This design was run with a modified .lib file in place of the original IHP SG13G2 PDK's. Gate delays, capacitances and power were changed (see the excerpt below), so these are not the results of the original IHP SG13G2. The PDK's .lef, .gds and wire RC files are unchanged.

$ cat src/rtl/cla_pkg.sv
// Shared definitions for the pipelined carry-lookahead adder: stage limit, op encoding
// and the segment-width helper.
package cla_pkg;

  localparam int CLA_MAX_STAGES = 8;

  localparam logic OP_ADD = 1'b0;
  localparam logic OP_SUB = 1'b1;

  function automatic int seg_width(input int width, input int stages);
    return (stages > 0) ? (width / stages) : width;
  endfunction

endpackage

$ cat src/rtl/cla_segment.sv
// Combinational SEG-bit carry-lookahead slice; every carry is formed directly from the
// generate/propagate terms rather than rippling bit to bit.
module cla_segment
  import cla_pkg::*;
#(
  parameter int SEG = 16
) (
  input  logic [SEG-1:0] a,
  input  logic [SEG-1:0] b,
  input  logic           cin,
  output logic [SEG-1:0] sum,
  output logic           cout
);

  logic [SEG-1:0] gen;
  logic [SEG-1:0] prop;
  logic [SEG:0]   carry;

  assign gen  = a & b;
  assign prop = a ^ b;

  // c[i+1] = g[i] | p[i]g[i-1] | p[i]p[i-1]g[i-2] | ... | p[i..0]cin
  always_comb begin
    logic acc;
    logic run;
    carry    = '0;
    acc      = 1'b0;
    run      = 1'b0;
    carry[0] = cin;
    for (int i = 0; i < SEG; i++) begin
      acc = gen[i];
      run = prop[i];
      for (int j = i - 1; j >= 0; j--) begin
        acc = acc | (run & gen[j]);
        run = run & prop[j];
      end
      carry[i+1] = acc | (run & cin);
    end
  end

  assign sum  = prop ^ carry[SEG-1:0];
  assign cout = carry[SEG];

endmodule

$ cat src/rtl/cla_pipe_adder.sv
// Pipelined CLA add/subtract with valid/ready backpressure: one segment per stage,
// carry passed rank to rank. Optional out_overflow port under CLA_PIPE_OVERFLOW_EN.
module cla_pipe_adder
  import cla_pkg::*;
#(
  parameter int WIDTH  = 64,
  parameter int STAGES = 4
) (
  input  logic             clock,
  input  logic             reset_n,
  input  logic             in_valid,
  output logic             in_ready,
  input  logic [WIDTH-1:0] in_a,
  input  logic [WIDTH-1:0] in_b,
  input  logic             in_op_sub,
  input  logic             in_carry,
  output logic             out_valid,
  input  logic             out_ready,
  output logic [WIDTH:0]   out_sum
`ifdef CLA_PIPE_OVERFLOW_EN
  ,
  output logic             out_overflow
`endif
);

  localparam int SEG = seg_width(WIDTH, STAGES);

  if ((STAGES < 1) || (STAGES > CLA_MAX_STAGES) || ((WIDTH % STAGES) != 0)) begin : g_param_check
    $error("cla_pipe_adder: WIDTH must divide evenly into 1..8 STAGES");
  end

  // Rank 0 holds the operands as they will be added (B already inverted for subtract);
  // rank k holds the low k segments of the result plus the carry out of segment k-1.
  logic                   valid_q [0:STAGES];
  logic                   c_q     [0:STAGES];
  logic [WIDTH-1:0]       a_q     [0:STAGES-1];
  logic [WIDTH-1:0]       b_q     [0:STAGES-1];
  logic [WIDTH-1:0]       sum_q   [1:STAGES];
  logic [WIDTH-1:0]       sum_d   [1:STAGES];

  logic [STAGES-1:0][SEG-1:0] seg_sum;
  logic [STAGES-1:0]          seg_cout;
  logic                       advance;

  assign advance  = !valid_q[STAGES] || out_ready;
  assign in_ready = advance;

  for (genvar k = 0; k < STAGES; k++) begin : g_seg
    cla_segment #(.SEG(SEG)) u_seg (
      .a    (a_q[k][k*SEG +: SEG]),
      .b    (b_q[k][k*SEG +: SEG]),
      .cin  (c_q[k]),
      .sum  (seg_sum[k]),
      .cout (seg_cout[k])
    );
  end

  always_comb begin
    for (int k = 1; k <= STAGES; k++) begin
      sum_d[k] = '0;
    end
    sum_d[1][SEG-1:0] = seg_sum[0];
    for (int k = 2; k <= STAGES; k++) begin
      sum_d[k]                   = sum_q[k-1];
      sum_d[k][(k-1)*SEG +: SEG] = seg_sum[k-1];
    end
  end

`ifdef CLA_PIPE_OVERFLOW_EN
  logic ovf_q;
  logic ovf_d;

  // The carry into the MSB is recovered from the MSB sum bit and its two operand bits.
  assign ovf_d = seg_cout[STAGES-1] ^ (a_q[STAGES-1][WIDTH-1] ^ b_q[STAGES-1][WIDTH-1]
                                       ^ seg_sum[STAGES-1][SEG-1]);

  always_ff @(posedge clock or negedge reset_n) begin
    if (!reset_n) begin
      ovf_q <= 1'b0;
    end else if (advance) begin
      ovf_q <= ovf_d;
    end
  end

  assign out_overflow = ovf_q;
`endif

  always_ff @(posedge clock or negedge reset_n) begin
    if (!reset_n) begin
      for (int k = 0; k <= STAGES; k++) begin
        valid_q[k] <= 1'b0;
        c_q[k]     <= 1'b0;
      end
      for (int k = 0; k < STAGES; k++) begin
        a_q[k] <= '0;
        b_q[k] <= '0;
      end
      for (int k = 1; k <= STAGES; k++) begin
        sum_q[k] <= '0;
      end
    end else if (advance) begin
      valid_q[0] <= in_valid;
      a_q[0]     <= in_a;
      b_q[0]     <= (in_op_sub == OP_SUB) ? ~in_b : in_b;
      c_q[0]     <= (in_op_sub == OP_SUB) ? ~in_carry : in_carry;
      for (int k = 1; k <= STAGES; k++) begin
        valid_q[k] <= valid_q[k-1];
        c_q[k]     <= seg_cout[k-1];
        sum_q[k]   <= sum_d[k];
      end
      for (int k = 1; k < STAGES; k++) begin
        a_q[k] <= a_q[k-1];
        b_q[k] <= b_q[k-1];
      end
    end
  end

  assign out_valid = valid_q[STAGES];
  assign out_sum   = {c_q[STAGES], sum_q[STAGES]};

endmodule

$ cat config.mk
export PLATFORM = ihp-sg13g2
export DESIGN_NAME = cla_pipe_adder
export DESIGN_NICKNAME = d
export VERILOG_FILES = /design/src/rtl/cla_pkg.sv /design/src/rtl/cla_segment.sv /design/src/rtl/cla_pipe_adder.sv
export SDC_FILE = /design/constraint.sdc
export NUM_CORES = 1
export LEC_CHECK = 0
export BUFFER_PORTS_ARGS = -buffer_cell sg13g2_buf_1
export CAP_MARGIN = 0
export CORE_ASPECT_RATIO = 0.7
export CORE_MARGIN = 20
export CORE_UTILIZATION = 50
export CTS_BUF_LIST = sg13g2_buf_16
export DETAILED_ROUTE_END_ITERATION = 12
export GPL_TIMING_DRIVEN = 0
export LIB_FILES = /design/modified/sg13g2_stdcell_typ_1p20V_25C.lib
export PLACE_DENSITY = 0.71
export SYNTH_ARGS = -nofsm -noshare
export SYNTH_HDL_FRONTEND = slang
export SYNTH_SLANG_ARGS = --single-unit
$ cat constraint.sdc
create_clock -name clock -period 3.85 [get_ports clock]
set_input_delay 0.1925 -clock clock [delete_from_list [all_inputs] [get_ports clock]]
set_output_delay 0.1925 -clock clock [all_outputs]
set_load 0.05 [all_outputs]
$ cat ihp-sg13g2_excerpts/config.mk
# Some lines of ihp-sg13g2/config.mk
# A value set with ?= is a default, which the design's own settings replace.
export DONT_USE_CELLS += \
sg13g2_lgcp_1 \
sg13g2_sighold \
sg13g2_slgcp_1 \
sg13g2_dfrbp_2
export MIN_ROUTING_LAYER    ?= Metal2
export MAX_ROUTING_LAYER    ?= Metal5
$ cat ihp-sg13g2_excerpts/tech.lef
# Some lines of ihp-sg13g2/lef/sg13g2_tech.lef
LAYER Metal2
  TYPE ROUTING ;
  DIRECTION VERTICAL ;
  PITCH 0.48 ;
  WIDTH 0.20 ;
END Metal2
LAYER Metal3
  TYPE ROUTING ;
  DIRECTION HORIZONTAL ;
  PITCH 0.42 ;
  WIDTH 0.20 ;
END Metal3
LAYER Metal4
  TYPE ROUTING ;
  DIRECTION VERTICAL ;
  PITCH 0.48 ;
  WIDTH 0.20 ;
END Metal4
LAYER Metal5
  TYPE ROUTING ;
  DIRECTION HORIZONTAL ;
  PITCH 0.42 ;
  WIDTH 0.20 ;
END Metal5
# Some lines of ihp-sg13g2/lef/sg13g2_stdcell.lef
SITE CoreSite
  CLASS CORE ;
  SIZE 0.48 BY 3.78 ;
END CoreSite
$ cat ihp-sg13g2_excerpts/setRC.tcl
# Some lines of ihp-sg13g2/setRC.tcl
# kohm/um and pF/um, for estimates until the routed wires are extracted.
set_layer_rc -layer Metal2 -resistance 2.53519E-03 -capacitance 1.69121E-04
set_layer_rc -layer Metal3 -resistance 1.54329E-03 -capacitance 1.82832E-04
set_layer_rc -layer Metal4 -resistance 6.31424E-04 -capacitance 1.66454E-04
set_layer_rc -layer Metal5 -resistance 6.84051E-04 -capacitance 8.57431E-05
set_wire_rc -signal -resistance 2.07259E-03 -capacitance 1.73072E-04
set_wire_rc -clock -resistance 2.48603E-03 -capacitance 1.44812E-04
$ cat ihp-sg13g2_excerpts/modified/cells.lib
/* modified .lib (not the original values) */
/* Excerpt of the modified library that the flow read. It holds, for a selection of cell families,
   the type with the most total area after synthesis of the first run. It also covers part of the
   worst setup path after layout of the first run. Some of that path's arcs have their delay table,
   with only the index points near the path's slews and loads. Of an arc's conditions, only those
   that set its delay on the path are kept. Further tables are examples, with their first few index
   points only. Everything else is left out. */
/* /design/modified/sg13g2_stdcell_typ_1p20V_25C.lib (modified) */
library (sg13g2_stdcell_typ_1p20V_25C) {
  delay_model : table_lookup;
  capacitive_load_unit (1,pf);
  leakage_power_unit : "1pW";
  time_unit : "1ns";
  voltage_unit : "1V";
  nom_voltage : 1.2;
  power_lut_template (POWER_7x7ds1) {
    variable_1 : input_transition_time;
    variable_2 : total_output_net_capacitance;
  }
  lu_table_template (TIMING_DELAY_7x7ds1) {
    variable_1 : input_net_transition;
    variable_2 : total_output_net_capacitance;
  }
  power_lut_template (passive_POWER_7x1ds1) {
    variable_1 : input_transition_time;
  }
  cell (sg13g2_a21oi_1) {
    area : 9.072;
    cell_leakage_power : 274.745;
    pin (Y) {
      direction : "output";
      function : "!((A1*A2)+B1)";
      max_capacitance : 0.3;
    }
    pin (A1) {
      direction : "input";
      capacitance : 0.00277281;
      rise_capacitance : 0.00274705;
      fall_capacitance : 0.00279857;
    }
    pin (A2) {
      direction : "input";
      capacitance : 0.00280553;
      rise_capacitance : 0.00284815;
      fall_capacitance : 0.00276291;
    }
    pin (B1) {
      direction : "input";
      capacitance : 0.00264803;
      rise_capacitance : 0.0027129;
      fall_capacitance : 0.00258317;
    }
  }
  cell (sg13g2_a221oi_1) {
    area : 14.5152;
    pin (Y) {
      direction : "output";
      function : "!((A1*A2)+(B1*B2)+C1)";
      max_capacitance : 0.3;
      timing () {
        related_pin : "B1";
        timing_sense : negative_unate;
        timing_type : combinational;
        when : "(A1 * !A2 * B2 * !C1)";
        cell_fall (TIMING_DELAY_7x7ds1) {
          index_1 ("0.174, 0.3294, 0.6408, 1.263");
          index_2 ("0.001, 0.0234, 0.039");
          values ( \
            "0.137207, 0.31051, 0.40672", \
            "0.176632, 0.394414, 0.505795", \
            "0.231289, 0.520432, 0.660569", \
            "0.302069, 0.698384, 0.883296" \
          );
        }
      }
    }
    pin (A1) {
      direction : "input";
      capacitance : 0.00272923;
      rise_capacitance : 0.00270595;
      fall_capacitance : 0.0027525;
    }
    pin (A2) {
      direction : "input";
      capacitance : 0.00276227;
      rise_capacitance : 0.0028067;
      fall_capacitance : 0.00271785;
    }
    pin (B1) {
      direction : "input";
      capacitance : 0.00269057;
      rise_capacitance : 0.00268291;
      fall_capacitance : 0.00269822;
    }
    pin (B2) {
      direction : "input";
      capacitance : 0.00277894;
      rise_capacitance : 0.00283843;
      fall_capacitance : 0.00271946;
    }
    pin (C1) {
      direction : "input";
      capacitance : 0.00262743;
      rise_capacitance : 0.0026987;
      fall_capacitance : 0.00255616;
    }
  }
  cell (sg13g2_and3_1) {
    area : 12.7008;
    cell_leakage_power : 193.594;
    pin (X) {
      direction : "output";
      function : "(A*B*C)";
      max_capacitance : 0.3;
      timing () {
        related_pin : "A";
        timing_sense : positive_unate;
        timing_type : combinational;
        cell_rise (TIMING_DELAY_7x7ds1) {
          index_1 ("0.0186, 0.0966, 0.174");
          index_2 ("0.001, 0.0234");
          values ( \
            "0.108779, 0.200265", \
            "0.147257, 0.23936", \
            "0.175267, 0.269227" \
          );
        }
      }
    }
    pin (A) {
      direction : "input";
      capacitance : 0.00316965;
      rise_capacitance : 0.00316075;
      fall_capacitance : 0.00317854;
    }
    pin (B) {
      direction : "input";
      capacitance : 0.00314301;
      rise_capacitance : 0.00319566;
      fall_capacitance : 0.00309036;
    }
    pin (C) {
      direction : "input";
      capacitance : 0.0031531;
      rise_capacitance : 0.00322076;
      fall_capacitance : 0.00308544;
    }
  }
  cell (sg13g2_buf_1) {
    area : 7.2576;
    cell_leakage_power : 250.42;
    pin (X) {
      direction : "output";
      function : "A";
      max_capacitance : 0.3;
      timing () {
        related_pin : "A";
        timing_sense : positive_unate;
        timing_type : combinational;
        cell_rise (TIMING_DELAY_7x7ds1) {
          index_1 ("0.0186, 0.0966, 0.174");
          index_2 ("0.0234, 0.039");
          values ( \
            "0.122234, 0.168424", \
            "0.158182, 0.204448", \
            "0.181026, 0.227204" \
          );
        }
      }
    }
    pin (A) {
      direction : "input";
      capacitance : 0.00239919;
      rise_capacitance : 0.00243029;
      fall_capacitance : 0.00236809;
    }
  }
  cell (sg13g2_dfrbpq_1) {
    area : 48.9888;
    cell_leakage_power : 1072.08;
    pin (Q) {
      direction : "output";
      function : "IQ";
      max_capacitance : 0.3;
      timing () {
        related_pin : "CLK";
        timing_sense : non_unate;
        timing_type : rising_edge;
        cell_rise (TIMING_DELAY_7x7ds1) {
          index_1 ("0.0186, 0.0966");
          index_2 ("0.001, 0.0234");
          values ( \
            "0.151623, 0.214909", \
            "0.188067, 0.251911" \
          );
        }
      }
    }
    pin (CLK) {
      direction : "input";
      capacitance : 0.00321283;
      rise_capacitance : 0.00344445;
      fall_capacitance : 0.00294261;
      internal_power () {
        rise_power (passive_POWER_7x1ds1) {
          index_1 ("0.0186, 0.0966, 0.174");
          values ( \
            "0.0159074, 0.0153511, 0.0153891" \
          );
        }
      }
    }
    pin (D) {
      direction : "input";
      capacitance : 0.00164676;
      rise_capacitance : 0.00163505;
      fall_capacitance : 0.00165848;
    }
    pin (RESET_B) {
      direction : "input";
      capacitance : 0.00590053;
      rise_capacitance : 0.00591204;
      fall_capacitance : 0.00589092;
    }
    ff (IQ,IQN) {
      clear : "RESET_B'";
      clocked_on : "CLK";
      next_state : "D";
    }
  }
  cell (sg13g2_inv_1) {
    area : 5.4432;
    cell_leakage_power : 71.8236;
    pin (Y) {
      direction : "output";
      function : "!(A)";
      max_capacitance : 0.3;
      timing () {
        related_pin : "A";
        timing_sense : negative_unate;
        timing_type : combinational;
        cell_rise (TIMING_DELAY_7x7ds1) {
          index_1 ("0.0186, 0.0966");
          index_2 ("0.001, 0.0234, 0.039");
          values ( \
            "0.0230325, 0.0950845, 0.143513", \
            "0.0446134, 0.142664, 0.193023" \
          );
        }
      }
    }
    pin (A) {
      direction : "input";
      capacitance : 0.00332624;
      rise_capacitance : 0.00338627;
      fall_capacitance : 0.00326622;
    }
  }
  cell (sg13g2_mux2_1) {
    area : 18.144;
    cell_leakage_power : 472.971;
    pin (X) {
      direction : "output";
      function : "(!S*A0)+(S*A1)";
      max_capacitance : 0.3;
      timing () {
        related_pin : "A0";
        timing_sense : positive_unate;
        timing_type : combinational;
        cell_rise (TIMING_DELAY_7x7ds1) {
          index_1 ("0.0186, 0.0966");
          index_2 ("0.001, 0.0234, 0.039");
          values ( \
            "0.0979808, 0.185564, 0.240616", \
            "0.142025, 0.230021, 0.285192" \
          );
        }
      }
      internal_power () {
        related_pin : "S";
        rise_power (POWER_7x7ds1) {
          index_1 ("0.0186, 0.0966, 0.174");
          index_2 ("0.001, 0.0234, 0.039");
          values ( \
            "0.0144321, 0.0150372, 0.0150809", \
            "0.0142868, 0.0148613, 0.0149542", \
            "0.0142372, 0.0146991, 0.0147971" \
          );
        }
      }
    }
    pin (A0) {
      direction : "input";
      capacitance : 0.00280836;
      rise_capacitance : 0.00285124;
      fall_capacitance : 0.00276546;
    }
    pin (A1) {
      direction : "input";
      capacitance : 0.00291346;
      rise_capacitance : 0.00295617;
      fall_capacitance : 0.00287074;
    }
    pin (S) {
      direction : "input";
      capacitance : 0.00510081;
      rise_capacitance : 0.00514756;
      fall_capacitance : 0.00505407;
    }
  }
  cell (sg13g2_nand2_1) {
    area : 7.2576;
    cell_leakage_power : 190.115;
    pin (Y) {
      direction : "output";
      function : "!(A*B)";
      max_capacitance : 0.3;
      timing () {
        related_pin : "A";
        timing_sense : negative_unate;
        timing_type : combinational;
        cell_rise (TIMING_DELAY_7x7ds1) {
          index_1 ("0.0186, 0.0966, 0.174");
          index_2 ("0.001, 0.0234, 0.039");
          values ( \
            "0.0243083, 0.0929405, 0.139203", \
            "0.046765, 0.138579, 0.186491", \
            "0.0579719, 0.17474, 0.228374" \
          );
        }
      }
    }
    pin (A) {
      direction : "input";
      capacitance : 0.0026262;
      rise_capacitance : 0.00266415;
      fall_capacitance : 0.00258824;
    }
    pin (B) {
      direction : "input";
      capacitance : 0.00271009;
      rise_capacitance : 0.00281739;
      fall_capacitance : 0.00260278;
    }
  }
  cell (sg13g2_nor2_1) {
    area : 7.2576;
    cell_leakage_power : 109.459;
    pin (Y) {
      direction : "output";
      function : "!(A+B)";
      max_capacitance : 0.3;
    }
    pin (A) {
      direction : "input";
      capacitance : 0.00340556;
      rise_capacitance : 0.00337364;
      fall_capacitance : 0.00343748;
    }
    pin (B) {
      direction : "input";
      capacitance : 0.00326935;
      rise_capacitance : 0.0033519;
      fall_capacitance : 0.00318678;
    }
  }
  cell (sg13g2_nor3_1) {
    area : 9.072;
    pin (Y) {
      direction : "output";
      function : "!(A+B+C)";
      max_capacitance : 0.3;
      timing () {
        related_pin : "A";
        timing_sense : negative_unate;
        timing_type : combinational;
        cell_rise (TIMING_DELAY_7x7ds1) {
          index_1 ("0.0186, 0.0966, 0.174, 0.3294");
          index_2 ("0.001, 0.0234, 0.039, 0.0648");
          values ( \
            "0.112079, 0.402379, 0.601727, 0.930792", \
            "0.149416, 0.442357, 0.64233, 0.972548", \
            "0.172092, 0.474037, 0.674323, 1.00466", \
            "0.202398, 0.531469, 0.735195, 1.06626" \
          );
        }
      }
    }
    pin (A) {
      direction : "input";
      capacitance : 0.0033723;
      rise_capacitance : 0.00332655;
      fall_capacitance : 0.00341804;
    }
    pin (B) {
      direction : "input";
      capacitance : 0.00338493;
      rise_capacitance : 0.00337417;
      fall_capacitance : 0.00339571;
    }
    pin (C) {
      direction : "input";
      capacitance : 0.00324661;
      rise_capacitance : 0.00333332;
      fall_capacitance : 0.0031599;
    }
  }
  cell (sg13g2_o21ai_1) {
    area : 9.072;
    cell_leakage_power : 162.099;
    pin (Y) {
      direction : "output";
      function : "!((A1+A2)*B1)";
      max_capacitance : 0.3;
      timing () {
        related_pin : "A1";
        timing_sense : negative_unate;
        timing_type : combinational;
        cell_rise (TIMING_DELAY_7x7ds1) {
          index_1 ("0.0966, 0.174");
          index_2 ("0.001, 0.0234, 0.039");
          values ( \
            "0.108697, 0.291876, 0.414586", \
            "0.129828, 0.323492, 0.446651" \
          );
        }
      }
    }
    pin (A1) {
      direction : "input";
      capacitance : 0.00343898;
      rise_capacitance : 0.00353346;
      fall_capacitance : 0.0033445;
    }
    pin (A2) {
      direction : "input";
      capacitance : 0.00340741;
      rise_capacitance : 0.00359809;
      fall_capacitance : 0.00321673;
    }
    pin (B1) {
      direction : "input";
      capacitance : 0.00327382;
      rise_capacitance : 0.00336561;
      fall_capacitance : 0.00318203;
    }
  }
  cell (sg13g2_or2_1) {
    area : 9.072;
    cell_leakage_power : 140.172;
    pin (X) {
      direction : "output";
      function : "(A+B)";
      max_capacitance : 0.3;
      timing () {
        related_pin : "A";
        timing_sense : positive_unate;
        timing_type : combinational;
        cell_rise (TIMING_DELAY_7x7ds1) {
          index_1 ("0.0186, 0.0966, 0.174");
          index_2 ("0.001, 0.0234, 0.039");
          values ( \
            "0.0569304, 0.123564, 0.167432", \
            "0.0944657, 0.161628, 0.205549", \
            "0.118672, 0.186713, 0.230592" \
          );
        }
      }
    }
    pin (A) {
      direction : "input";
      capacitance : 0.00264156;
      rise_capacitance : 0.00263145;
      fall_capacitance : 0.00265166;
    }
    pin (B) {
      direction : "input";
      capacitance : 0.00245792;
      rise_capacitance : 0.00251339;
      fall_capacitance : 0.00240244;
    }
  }
  cell (sg13g2_xnor2_1) {
    area : 14.5152;
    cell_leakage_power : 249.302;
    pin (Y) {
      direction : "output";
      function : "!(A^B)";
      max_capacitance : 0.3;
      timing () {
        related_pin : "A";
        timing_sense : non_unate;
        timing_type : combinational;
        cell_rise (TIMING_DELAY_7x7ds1) {
          index_1 ("0.0966, 0.174");
          index_2 ("0.001, 0.0234");
          values ( \
            "0.122087, 0.325689", \
            "0.14758, 0.367087" \
          );
        }
      }
      internal_power () {
        related_pin : "B";
        rise_power (POWER_7x7ds1) {
          index_1 ("0.0186, 0.0966");
          index_2 ("0.001, 0.0234, 0.039");
          values ( \
            "0.0137616, 0.0137044, 0.0133922", \
            "0.0131782, 0.013451, 0.0133847" \
          );
        }
      }
    }
    pin (A) {
      direction : "input";
      capacitance : 0.00640884;
      rise_capacitance : 0.00644668;
      fall_capacitance : 0.006371;
    }
    pin (B) {
      direction : "input";
      capacitance : 0.00580067;
      rise_capacitance : 0.00582496;
      fall_capacitance : 0.00577639;
    }
  }
}
(results with the modified .lib)
; ---- After elaboration in Yosys (flattened, before gate mapping)
; Cells that the tools add are included.
[word_totals]
reg_bits = 682
latch_bits = 0
ram_bits = 0
romBits = 0
out_inout_bits = 67
wordCells = 1608
mem_count = 0
[classes]
addsub = 0
n_mul = 0
div_mod_pow = 0
n_lt_le_gt_ge = 0
n_eq_ne = 0
n_shift = 0
mux = 2
bitwise_logic = 1582
n_reduce_logical = 2
[op_table]
columns = op, count
row1 = $and 1x1->1, 1024
row2 = $or 1x1->1, 544
row3 = $xor 16x16->16, 8
row4 = $and 16x16->16, 4
row5 = $mux 64, 1
row6 = $not 64->64, 1
row7 = $logic_not 1->1, 1
row8 = $logic_or 1x1->1, 1
row9 = $mux 1, 1
row10 = $not 1->1, 1

; ---- Depth between registers and ports, before layout
; Gate-level depths: netlist of the first run.
[depth]
depth_word = 18
depth_mapped = 13
mapped_depth_nobuf = 11

; ---- By module
; A second synthesis of the first run with hierarchy kept.
[hier_totals]
cells_unflattened = 1690
area_unflattened_um2 = 42570.8
[by_module_without_submodules]
columns = module, n_inst, cells_per_inst, area_per_inst_um2
row1 = cla_pipe_adder, 1, 1110, 36525.7
row2 = cla_segment, 4, 145, 1511.3

; ---- Worst setup path before layout of the first run
; Ideal clock, no wire load.
[synth_timing]
kind = reg-to-reg
from = register a_q[96] (netlist bit)
to = register sum_q, in the netlist sum_d[45]
t_arrival_ns = 2.540
required_ns = 3.725
slack_ns = 1.186
path_stages_with_launch = 13
n_path_buf = 1
synth_period_minus_slack_ns = 2.664
path_cell_list = dfrbpq_1 buf_16 xnor2_1 nor4_2 a221oi_1 nor4_1 nor4_2 a221oi_1 nor3_2 o21ai_1 o21ai_1 xor2_1 a21oi_2
[synth_between]
elab_chain_cells = 5
[synth_rtl]
columns = item, line_no
row1 = "start, declared", cla_pipe_adder.sv:36  ; logic [WIDTH-1:0] a_q [0:STAGES-1];
row2 = "start signal, assigned by index", cla_pipe_adder.sv:112  ; a_q[k] <= a_q[k-1];
row3 = $and 16x16->16 or $xor 16x16->16 (tied branches), "cla_segment.sv:19, cla_segment.sv:20"
row4 = "$and 1x1->1, on equally long branches", "cla_segment.sv:34, cla_segment.sv:35"
row5 = $or 1x1->1 or $and 1x1->1 (tied branches), "cla_segment.sv:34, cla_segment.sv:37"
row6 = $or 1x1->1 *, cla_segment.sv:37  ; carry[i+1] = acc | (run & cin);
row7 = $xor 16x16->16 *, cla_segment.sv:41  ; assign sum = prop ^ carry[SEG-1:0];
row8 = "end signal, assigned by index", cla_pipe_adder.sv:109  ; sum_q[k] <= sum_d[k];
row9 = "end, declared", cla_pipe_adder.sv:38  ; logic [WIDTH-1:0] sum_q [1:STAGES];
; Every way passes the cells marked *; elsewhere a longest branch is shown, timed or not.
; A chain may end at the register's enable or synchronous reset.

; ---- Worst setup path in the final report of the first run
[layout_timing]
from = register a_q[51] (netlist bit)
to = register sum_q, in the netlist out_sum[61]
[layout_between]
elab_chain_cells = 8
[layout_rtl]
columns = item, line_no
row1 = $and 16x16->16 or $xor 16x16->16 (tied branches), "cla_segment.sv:19, cla_segment.sv:20"
row2 = "$and 1x1->1, on equally long branches", "cla_segment.sv:34, cla_segment.sv:35"
row3 = $or 1x1->1 (tied with other cells) (3 in a row), cla_segment.sv:34  ; acc = acc | (run & gen[j]);
row4 = $or 1x1->1 or $and 1x1->1 (tied branches), "cla_segment.sv:34, cla_segment.sv:37"
row5 = $or 1x1->1 *, cla_segment.sv:37
row6 = $xor 16x16->16 *, cla_segment.sv:41
; Marked as above.

; ---- The excerpt's cells in the synthesized netlist of the first run
[synth_cells_by_type]
columns = lib_cell, count, area_um2
row1 = dfrbpq_1, 490, 24004.5
row2 = mux2_1, 334, 6060.1
row3 = xnor2_1, 150, 2177.3
row4 = o21ai_1, 171, 1551.3
row5 = buf_1, 161, 1168.5
row6 = nand2_1, 154, 1117.7
row7 = a21oi_1, 76, 689.5
row8 = nor2_1, 90, 653.2
row9 = a221oi_1, 21, 304.8
row10 = nor3_1, 21, 190.5
row11 = inv_1, 34, 185.1
row12 = and3_1, 10, 127.0
row13 = or2_1, 7, 63.5
row14 = types not in the excerpt (19), 161, 2117.1
row15 = total, 1880, 40410.1

; ---- Slew, load and delay along the final worst setup path of the first run
; Extracted parasitics: loads include the wires, and delays are computed at the effective capacitance, not at the whole load.
[layout_path_start]
kind = reg-to-reg
launch_clk_at_ns = 0.3407
[layout_arcs]
columns = lib_cell, pins, edges, wire_delay_in_ns, input_transition_ns, output_load_pF, cell_delay_ns, t_out_ns
row1 = dfrbpq_1, CLK to Q, rise to rise, 0.0000, 0.0259, 0.0066, 0.1708, 0.5114
row2 = buf_1, A to X, rise to rise, 0.0001, 0.0360, 0.0289, 0.1464, 0.6579
row3 = a221oi_1, A1 to Y, rise to fall, 0.0005, 0.1311, 0.0097, 0.2004, 0.8588
row4 = o21ai_1, A1 to Y, fall to rise, 0.0002, 0.1620, 0.0263, 0.3410, 1.1999
row5 = a22oi_1, A1 to Y, rise to fall, 0.0006, 0.3283, 0.0048, 0.2133, 1.4139
row6 = nor3_1, A to Y, fall to rise, 0.0000, 0.1481, 0.0297, 0.5434, 1.9574
row7 = a221oi_1, B1 to Y, rise to fall, 0.0009, 0.5747, 0.0067, 0.2897, 2.2481
row8 = nor3_1, B to Y, fall to rise, 0.0001, 0.2415, 0.0242, 0.5168, 2.7650
row9 = a21o_1, A2 to X, rise to rise, 0.0005, 0.4914, 0.0056, 0.3132, 3.0787
row10 = o21ai_1, B1 to Y, rise to fall, 0.0000, 0.0652, 0.0081, 0.0874, 3.1661
row11 = xnor2_1, A to Y, fall to rise, 0.0001, 0.1273, 0.0123, 0.2382, 3.4043
row12 = a21oi_1, A2 to Y, rise to fall, 0.0003, 0.2124, 0.0027, 0.1510, 3.5556
[layout_capture]
t_arrival_ns = 3.5556
required_ns = 4.0518
slack_ns = 0.4962

(results with the modified .lib)
==> run summary, run 1 <==
Initial DRC count - 859
Tapcell Cnt - 0
DR WL/cell - 35.3 um
Placer Congestion - 0.491
Initial Util - 0.508
Setup TNS Final - 0 ns
Hold Fails Final Rpt - 0
Total gr overflow - 0
# IOs - 201
Core area - 79,500 um^2
Cells after Synth - 1,880
Fmax - 298 MHz
Distinct cells, synth - 32
Num CTS Buffers - 79
WP data arrival - 3.56 ns
Final Cycle Share - 0.871
Pwr dens - 608 nW/um^2
Worst Path Max Fanout - 6
Post-CTS Resized - 0
Final setup fails - 0
Clock skew - 0.00541 ns
Nets@finish - 2,461
Drt total wl - 82,100 um
Number of setup buffers added after CTS - 0
Hold_buf cts - 0
RSZ-0062 raised after global routing - no
CTS tree - built
Diodes inserted - 0
WL Metal2 - 43,600 um
Critical Path RT - 4.05 ns
IO buf count - 199
Synth cell count leaders - dfrbpq_1 (490), mux2_1 (334), o21ai_1 (171), buf_1 (161), nand2_1 (154)
Placed cell area - 43,100 um^2
1st-pass router iterations - 5
Hold Crit Class - in2reg
DRC Markers - 0
Post-route ant nets - 0
CTS sink count - 490
Vias in the first global route - 15.8k
Die width - 380 um
Post-synthesis sequential area ratio - 0.594
Cell taking the most area after synthesis - dfrbpq_1
Metal4 WL post-DR - 2990 um
Initial antenna violation count - 0
DR WL Metal3 - 35,500 um
Synth-to-layout area growth - 15.8%
Pins over their slew limit - 0
Clock tree buffer depth - 3
Top-area cell type share of the netlist area - 0.594
Max cap viols - 0
Die area - 106,000 um^2
Critical path class - reg2reg
Clock Pin Slew Worst Setup and Hold Paths - 0.03 ns
Worst path max stage delay - 0.54 ns
Max rail drop VDD - 12,100 uV
Syn_nets - 2,014
Crit end category - register
Status - complete, but fails checks
CP max-delay cell - nor3_1
Post-synthesis cell area - 40,400 um^2
Rows - 62
Total track usage - 0.100
H-tree depth - 4
Slew @ Worst Pin - 0.613 ns
Fin area - 46,800 um^2
Largest net degree at the start of global routing - 17
#FFs+latches synth - 490
Top cells by area, synth - dfrbpq_1 (59%), mux2_1 (15%), xnor2_1 (5.4%)
Violated checks - max-fanout violations
Setup crit start kind - register
Cell chain of the critical path - buf_1 > a221oi_1 > o21ai_1 > a22oi_1 > nor3_1 > a221oi_1 > nor3_1 > a21o_1 > o21ai_1 > xnor2_1 > a21oi_1
Via density - 6.47
Max-fanout violation count - 1
Via count of the routed design - 15.1k
First-pass GRT wire length - 121,000 um
Pwr Total - 0.0285 W
HPWL after detailed placement - 64,500 um
Die Span Y - 278 um
Dominant synthesized flop cell - dfrbpq_1
LEAKAGE - 4850 nW
Fraction of layout cells with a size suffix above 1 - 0.0425
Top-count cell post-synth - dfrbpq_1
Avg Cell Area, Syn - 21.5 um^2
CTS root buf - buf_16
Warning count from the yosys run - 1
Final Critical Period - 3.35 ns
Slew HR - 0.756
Clock Latency Late Sink - 0.34 ns
[layout by cell type (no fill, tap or decap), types with 21 or more instances in the layout]
cell type    n
xor2_1      38
buf_16      86
xnor2_1    150
mux2_1     334
buf_1      527
nor3_1      21
a221oi_1    21
nor2_1      90
nand2_1    154
a21oi_1     76
a21o_1      22
nand3_1     22
inv_1       34
o21ai_1    171
dfrbpq_1   490
[critical path: cells and delay by family, from the launching register on]
| kind | cells | cell delay, ns |
|---|---|---|
| flip-flops | 1 | 0.17 |
| AND/OR/NAND/NOR | 2 | 1.06 |
| AO/OA/AOI/OAI | 7 | 1.59 |
| XOR/XNOR | 1 | 0.24 |
| buffers and inverters | 1 | 0.15 |
[logic make-up after synthesis]
kind of cell | Yosys count | share of synthesized area
flops | 490 | 0.594
xor+xnor | 188 | 0.0675
buf+inv | 206 | 0.0417
compound gates | 298 | 0.0721
simple gates | 363 | 0.0742
mux | 335 | 0.150
[worst paths after layout]
| check | startpoint | end | slack, ns | cells after the start |
|---|---|---|---|---|
| worst max-delay path | a_q[51]$_DFFE_PN0P_ | out_sum[61]$_DFFE_PN0P_ | 0.50 | 11 |
| max in group asynchronous | reset_n | a_q[241]$_DFFE_PN0P_ | 2.16 | 7 |
| worst min register to register | valid_q[1]$_DFFE_PN0P_ | out_valid$_DFFE_PN0P_ | 0.28 | 1 |
| worst max register to register | a_q[51]$_DFFE_PN0P_ | out_sum[61]$_DFFE_PN0P_ | 0.50 | 11 |
| worst min-delay path | in_a[14] | a_q[206]$_DFFE_PN0P_ | 0.06 | 3 |
| min in group asynchronous | reset_n | b_q[225]$_DFFE_PN0P_ | 0.55 | 3 |
[power breakdown]
group          internal [W]  total, W  switching, W
combinational       0.00408   0.00771       0.00363
clock               0.00390   0.00554       0.00164
sequential           0.0144    0.0152      0.000822
[per-stage QoR]
step	worst slack, ns	util	instances	hold WS (ns)
after floorplan	1.19	-	1880	0.263
after global placement	-10.05	0.526	2079	0.275
after detailed placement	0.555	0.541	2246	0.269
after CTS	0.547	0.588	2328	0.0103
final	0.496	0.588	2328	0.0596
after global routing	0.239	0.588	2328	0.0152
[sequential cells by signal, summed over array words and instances (netlist names)]
name and count:
b_q 160, a_q 160, sum_d 96, out_sum 65, valid_q 4, c_q 4, out_valid 1
[metal layers]
layer   global-route usage  vias to the layer above  part of all wire
Metal2               0.247                     6933              0.53
Metal4             0.00429                        9             0.036
Metal3               0.159                      405              0.43
Metal1                   -                     7719                 -
Metal5                   0                        -           0.00089
[layout make-up]
class / count / area (um^2)
fillers: 3857 / 32700
flip-flops and latches: 490 / 24000
multi-input cells: 1184 / 14700
clock buffers: 82 / 3720
repair buffers: 366 / 2660
plain buffers: 171 / 1490
inverters: 35 / 192
No activity file was read; power rests on OpenSTA's default activity.
==> inputs of run 2 (changes only) <==
--- a/config.mk
+++ b/config.mk
@@ -8,13 +8,14 @@
 export BUFFER_PORTS_ARGS = -buffer_cell sg13g2_buf_1
 export CAP_MARGIN = 0
 export CORE_ASPECT_RATIO = 0.7
-export CORE_MARGIN = 20
 export CORE_UTILIZATION = 50
 export CTS_BUF_LIST = sg13g2_buf_16
+export CTS_CLUSTER_DIAMETER = 100
 export DETAILED_ROUTE_END_ITERATION = 12
 export GPL_TIMING_DRIVEN = 0
 export LIB_FILES = /design/modified/sg13g2_stdcell_typ_1p20V_25C.lib
 export PLACE_DENSITY = 0.71
+export RECOVER_POWER = 100
 export SYNTH_ARGS = -nofsm -noshare
 export SYNTH_HDL_FRONTEND = slang
 export SYNTH_SLANG_ARGS = --single-unit
(results with the modified .lib)
==> run 2 against run 1 <==
The flow still finishes with violations (max-fanout violations); critical path type unchanged; fmax grew 1.4%; largest cell class unchanged; sequential cell count is the same; clock power is essentially flat; clock skew grew 0.0010 ns.
==> run summary, run 2 (synthesis results as in run 1) <==
Final Critical Period - 3.31 ns (-0.0458 ns)
Commonest non-fill, non-tap cell in the layout - buf_1
Highest-count cells in the layout ignoring fill and taps - buf_1 (526), dfrbpq_1 (490), mux2_1 (334)
Pwr dens - 608 nW/um^2 (about the same)
Via count of the routed design - 15.1k (+0.17%)
Crit end category - register
Number of setup buffers added after CTS - 0 (unchanged)
Hold Fails Final Rpt - 0 (unchanged)
Crit path from - b_q[96]$_DFFE_PN0P_
H-tree depth - 4 (unchanged)
CTS sink count - 490 (unchanged)
IO buf count - 199 (unchanged)
Nets@finish - 2,459 (-0.081%)
Tapcell Cnt - 0 (unchanged)
HPWL after detailed placement - 63,900 um (-0.82%)
Via density - 6.49 (+0.26%)
Pwr Total - 0.0284 W (-0.20%)
Initial Util - 0.508 (unchanged)
Hold Crit Class - in2reg
Pins over their slew limit - 0 (unchanged)
Initial DRC count - 833 (-3.0%)
Die Span Y - 273 um (-1.8%)
Final Cycle Share - 0.859 (-0.0119)
DR WL/cell - 34.9 um (-1.0%)
Total gr overflow - 0 (unchanged)
Clock Latency Late Sink - 0.35 ns (about the same)
Clock Pin Slew Worst Setup and Hold Paths - 0.03 ns (about the same)
Max rail drop VDD - 11,700 uV (-2.8%)
Launch point of the worst reg-to-reg path - b_q[96]$_DFFE_PN0P_
Critical path class - reg2reg
CTS tree - built
Synth-to-layout area growth - 15.6%
Final setup fails - 0 (unchanged)
Rows - 62 (unchanged)
LEAKAGE - 4840 nW (-0.12%)
Num CTS Buffers - 79 (unchanged)
# IOs - 201 (unchanged)
Max-fanout violation count - 1 (unchanged)
Diodes inserted - 0 (unchanged)
Slew HR - 0.666 (-0.0894)
R2R cell count - 12 (+1)
Placer Congestion - 0.491 (-0.16%)
1st-pass router iterations - 5 (unchanged)
Vias in the first global route - 15.7k (-0.45%)
Violated checks - max-fanout violations
Worst Path Max Fanout - 6 (unchanged)
Crit path capture - sum_d[45]$_DFFE_PN0P_
Total track usage - 0.102 (+0.00234)
Setup Slack @ Placement - 0.739 ns (+0.183 ns)
Max cap viols - 0 (unchanged)
First-pass GRT wire length - 121,000 um (-0.64%)
Final worst slack - 0.542 ns (+0.0458 ns)
Slew @ Worst Pin - 0.837 ns (+0.224 ns)
CTS root buf - buf_16
Die width - 375 um (-1.3%)
Status - complete, but fails checks
Die area - 102,000 um^2 (-3.1%)
RSZ-0062 raised after global routing - no
Clock tree buffer depth - 3 (unchanged)
WP data arrival - 3.51 ns (-0.05 ns)
Clock skew - 0.00645 ns (+0.00105 ns)
Initial antenna violation count - 0 (unchanged)
Largest net degree at the start of global routing - 17 (unchanged)
R2R setup slack - 0.54 ns (+0.05 ns)
Post-route ant nets - 0 (unchanged)
Fraction of layout cells with a size suffix above 1 - 0.0417 (-0.000823)
Setup crit start kind - register
Critical Path RT - 4.06 ns (about the same)
Core area - 79,500 um^2 (unchanged)
Drt total wl - 81,200 um (-1.1%)
Fmax - 302 MHz (+1.4%)
Reg2reg end - sum_d[45]$_DFFE_PN0P_
DRC Markers - 0 (unchanged)
Hold_buf cts - 0 (unchanged)
Post-CTS Resized - 0 (unchanged)
==> run 2: cell count changes in the layout (fill, tap and decap cells not counted) <==
| cell | change |
|---|---|
| nor4_1 | +1 |
| buf_16 | -1 |
| buf_1 | -1 |
| nor4_2 | -1 |
==> run 2: power by group <==
group | internal [W] | total, W | switching (W)
clock network | 0.00390 | 0.00556 | 0.00165
registers | 0.0144 | 0.0152 | 0.000823
logic | 0.00405 | 0.00764 | 0.00358
==> run 2: area by class of cell <==
cell class / instances / area [um^2]
Fill cell: 3882 / 32800
Sequential cell: 490 / 24000
Multi-Input combinational cell: 1184 / 14700
Clock buffer: 82 / 3720
Timing Repair Buffer: 364 / 2640
Buffer: 171 / 1450
Inverter: 35 / 192
==> run 2: how the worst min path moves through the flow <==
stage	startpoint	slack, ns	endpoint	cells past startpoint
after global placement	b_q[248]$_DFFE_PN0P_	0.28	b_q[248]$_DFFE_PN0P_	2
after global routing	in_a[60]	0.009	a_q[252]$_DFFE_PN0P_	2
final	in_a[20]	0.06	a_q[212]$_DFFE_PN0P_	2
after detailed placement	b_q[212]$_DFFE_PN0P_	0.28	b_q[148]$_DFFE_PN0P_	2
after CTS	in_a[48]	0.004	a_q[240]$_DFFE_PN0P_	2
after floorplan	valid_q[1]$_DFFE_PN0P_	0.26	out_valid$_DFFE_PN0P_	1
==> run 2: worst max-delay path: stages (launching register included) <==
cell and delay (ns):
dfrbpq_1 0.17, buf_1 0.15, xnor2_1 0.31, nor4_2 0.20, a221oi_1 0.41, nor4_1 0.22
nor4_2 0.44, a221oi_1 0.27, nor3_2 0.19, o21ai_1 0.14, o21ai_1 0.24, xor2_1 0.30
a21oi_2 0.14
==> run 2: stage by stage <==
| step | hold slack [ns] | instances | utilization | cell area, um^2 | TNS (ns) |
|---|---|---|---|---|---|
| global route | 0.00933 | 2326 | 0.587 | 46700 | 0 |
| floorplan | 0.263 | 1880 | - | 40400 | 0 |
| CTS | 0.00359 | 2326 | 0.588 | 46800 | 0 |
| global placement | 0.275 | 2079 | 0.526 | 41900 | -4714.15 |
| finish | 0.0595 | 2326 | 0.587 | 46700 | 0 |
| detailed placement | 0.276 | 2244 | 0.541 | 43100 | 0 |
==> run 2: metal layers <==
| metal | part of all wire | track usage | up-vias | wire, um |
|---|---|---|---|---|
| Metal1 | - | - | 7688 | - |
| Metal4 | 0.039 | 0.00682 | 4 | 3200 |
| Metal2 | 0.53 | 0.254 | 7019 | 42900 |
| Metal3 | 0.43 | 0.160 | 381 | 35100 |
| Metal5 | 0.00031 | 0 | - | 25 |
==> inputs of run 3 (changes only) <==
--- a/config.mk
+++ b/config.mk
@@ -8,13 +8,13 @@
 export BUFFER_PORTS_ARGS = -buffer_cell sg13g2_buf_1
 export CAP_MARGIN = 0
 export CORE_ASPECT_RATIO = 0.7
-export CORE_UTILIZATION = 50
+export CORE_UTILIZATION = 34
 export CTS_BUF_LIST = sg13g2_buf_16
 export CTS_CLUSTER_DIAMETER = 100
 export DETAILED_ROUTE_END_ITERATION = 12
 export GPL_TIMING_DRIVEN = 0
 export LIB_FILES = /design/modified/sg13g2_stdcell_typ_1p20V_25C.lib
-export PLACE_DENSITY = 0.71
+export PLACE_DENSITY = 0.52
 export RECOVER_POWER = 100
 export SYNTH_ARGS = -nofsm -noshare
 export SYNTH_HDL_FRONTEND = slang
(results with the modified .lib)
==> run 3 against run 2 <==
The run still ends with max-fanout violations unresolved; setup slack got worse by 0.0087 ns; register-to-register slack about the same; utilization decreased by 18 points; clock-buffer cell count decreased by 1; cell count increased by 1.1%; sequential cell count unchanged; critical path type unchanged; non-clock buffer count increased by 25; sequential share of layout area decreased by 0.40 points; power decreased by 0.26%; largest cell class unchanged; combinational power decreased by 0.5%.
==> run summary, run 3 (synthesis results as in run 1) <==
Placed Cells - 2,243 (-0.045%)
Gate power share - 0.268 (about the same)
Tapcell Cnt - 0 (unchanged)
1st-pass router iterations - 5 (unchanged)
Max cap viols - 0 (unchanged)
Critical path class - reg2reg
Reg2reg end - sum_d[45]$_DFFE_PN0P_
Initial Util - 0.347 (-0.162)
Clock Latency Late Sink - 0.36 ns (about the same)
Post-route ant nets - 0 (unchanged)
Highest-count cells in the layout ignoring fill and taps - buf_1 (526), dfrbpq_1 (490), mux2_1 (334)
Hold Slack - 0.0587 ns (-0.000773 ns)
Via count of the routed design - 14.7k (-2.6%)
Slew HR - 0.702 (+0.0361)
DR WL/cell - 37.5 um (+7.4%)
Non-filler cells, final - 2,352 (+1.1%)
Pins over their slew limit - 0 (unchanged)
Die width - 447 um (+19%)
Metal4 WL post-DR - 1160 um (-64%)
Largest net degree at the start of global routing - 17 (unchanged)
Via density - 6.25 (-3.6%)
DRC Markers - 0 (unchanged)
LEAKAGE - 9410 nW (+94%)
CTS sink count - 490 (unchanged)
P_int - 0.0223 W (-0.12%)
Final Cycle Share - 0.861 (+0.00227)
Setup crit start kind - register
R2R setup slack - 0.53 ns (about the same)
Core area - 117,000 um^2 (+47%)
Crit path from - a_q[96]$_DFFE_PN0P_
Filler Cell Count - 6,849 (+76%)
R2R cell count - 12 (unchanged)
Sequential share of power - 0.536 (about the same)
RSZ-0062 raised after global routing - no
Fmax - 302 MHz (-0.26%)
Hold Fails Final Rpt - 0 (unchanged)
DR WL Metal3 - 41,500 um (+18%)
Number of setup buffers added after CTS - 0 (unchanged)
Die Span Y - 323 um (+19%)
Max-fanout violation count - 1 (unchanged)
Total gr overflow - 0 (unchanged)
Total track usage - 0.0785 (-0.0239)
Synth-to-layout area growth - 16.5%
# IOs - 201 (unchanged)
Setup TNS Final - 0 ns (unchanged)
Max rail drop VDD - 7590 uV (-35%)
HPWL after detailed placement - 69,600 um (+8.8%)
Launch point of the worst reg-to-reg path - a_q[96]$_DFFE_PN0P_
Num CTS Buffers - 79 (unchanged)
Nets@finish - 2,484 (+1.0%)
Pwr dens - 602 nW/um^2 (-1.0%)
Commonest non-fill, non-tap cell in the layout - buf_1
WL Metal2 - 45,600 um (+6.2%)
Crit end category - register
Post-layout util - 0.404 (-0.184)
H-tree depth - 4 (unchanged)
Initial DRC count - 627 (-25%)
Worst Path Max Fanout - 5 (-1)
Crit path capture - sum_d[45]$_DFFE_PN0P_
Rows - 75 (+21%)
Clk network pwr share - 0.196 (about the same)
Final setup fails - 0 (unchanged)
Final Critical Period - 3.32 ns (+0.00872 ns)
Hold Crit Class - in2reg
Vias in the first global route - 15.6k (-0.83%)
Initial antenna violation count - 0 (unchanged)
Placer Congestion - 0.482 (-1.7%)
Fin area - 47,100 um^2 (+0.79%)
P_sw - 0.00601 W (-0.83%)
First-pass GRT wire length - 127,000 um (+5.2%)
CTS root buf - buf_16
Violated checks - max-fanout violations
Clock skew - 0.0102 ns (+0.00376 ns)
WP data arrival - 3.53 ns (+0.02 ns)
Critical Path RT - 4.06 ns (about the same)
Switching Fraction - 0.212 (-0.00123)
Placed cell area - 43,000 um^2 (about the same)
Slew @ Worst Pin - 0.746 ns (-0.0906 ns)
Die area - 145,000 um^2 (+41%)
Clock Pin Slew Worst Setup and Hold Paths - 0.03 ns (about the same)
CTS tree - built
Drt total wl - 88,200 um (+8.6%)
Status - complete, but fails checks
Diodes inserted - 0 (unchanged)
Fraction of layout cells with a size suffix above 1 - 0.0412 (-0.000461)
IO buf count - 199 (unchanged)
Clock tree buffer depth - 3 (unchanged)
## run 3: cell types whose count changed in the layout (fill, tap and decap cells not counted)
cell,change
nor4_2,-1
inv_2,+1
nor4_1,+1
dlygate4sd3_1,+25
inv_4,+1
buf_16,-1
## run 3: critical path: stages (launching register included)
cell and delay, ns:
dfrbpq_1 0.16, buf_1 0.12, xnor2_1 0.24, nor4_1 0.40
a221oi_1 0.36, nor4_1 0.38, nor4_2 0.24, a221oi_1 0.34
nor3_2 0.15, o21ai_1 0.20, o21ai_1 0.21, xor2_1 0.24
a21oi_2 0.13
## run 3: metal layers
metal / GRT usage / vias up / share of wire
Metal5: 0 / - / 0.00014
Metal1: - / 7771 / -
Metal3: 0.135 / 195 / 0.47
Metal4: 0.000616 / 6 / 0.013
Metal2: 0.183 / 6734 / 0.52
## run 3: area by class of cell
class / instances / area (um^2) / share of cell area
flip-flops and latches: 490 / 24000 / 0.510
multi-input cells: 1184 / 14700 / 0.312
clock buffers: 81 / 3670 / 0.0780
repair buffers: 389 / 3050 / 0.0648
plain buffers: 171 / 1450 / 0.0309
inverters: 35 / 192 / 0.00408
clock inverters: 2 / 18.1 / 0.000385
## run 3: power by group through the flow
stage | clock, W | combinational [W] | sequential, W
after floorplan | 0 | 0.00547 | 0.0156
after global placement | 0 | 0.00740 | 0.0159
after detailed placement | 0 | 0.00768 | 0.0153
after CTS | 0.00560 | 0.00773 | 0.0152
after global routing | 0.00579 | 0.00828 | 0.0154
final | 0.00554 | 0.00760 | 0.0152
## run 3: worst min path at each step
| stage | cells past startpoint | endpoint | from |
|---|---|---|---|
| final | 3 | a_q[202]$_DFFE_PN0P_ | in_a[10] |
| after global routing | 2 | a_q[217]$_DFFE_PN0P_ | in_a[25] |
| after CTS | 2 | a_q[226]$_DFFE_PN0P_ | in_a[34] |
| after detailed placement | 2 | b_q[147]$_DFFE_PN0P_ | b_q[211]$_DFFE_PN0P_ |
| after global placement | 2 | sum_d[37]$_DFFE_PN0P_ | sum_d[37]$_DFFE_PN0P_ |
| after floorplan | 1 | out_valid$_DFFE_PN0P_ | valid_q[1]$_DFFE_PN0P_ |
## run 3: repair_timing
item                                   in CTS  in global routing
hold buffers                               25                  0
resized for setup                           0                  0
endpoints found under the hold margin      25                  0
## run 3: stage by stage
stage | total power [W] | worst slack (ns)
6_report | 0.0283 | 0.533
5_1_grt | 0.0295 | 0.265
4_1_cts | 0.0286 | 0.617
3_5_place_dp | 0.0230 | 0.633
3_3_place_gp | 0.0233 | -10.62
2_1_floorplan | 0.0210 | 1.19
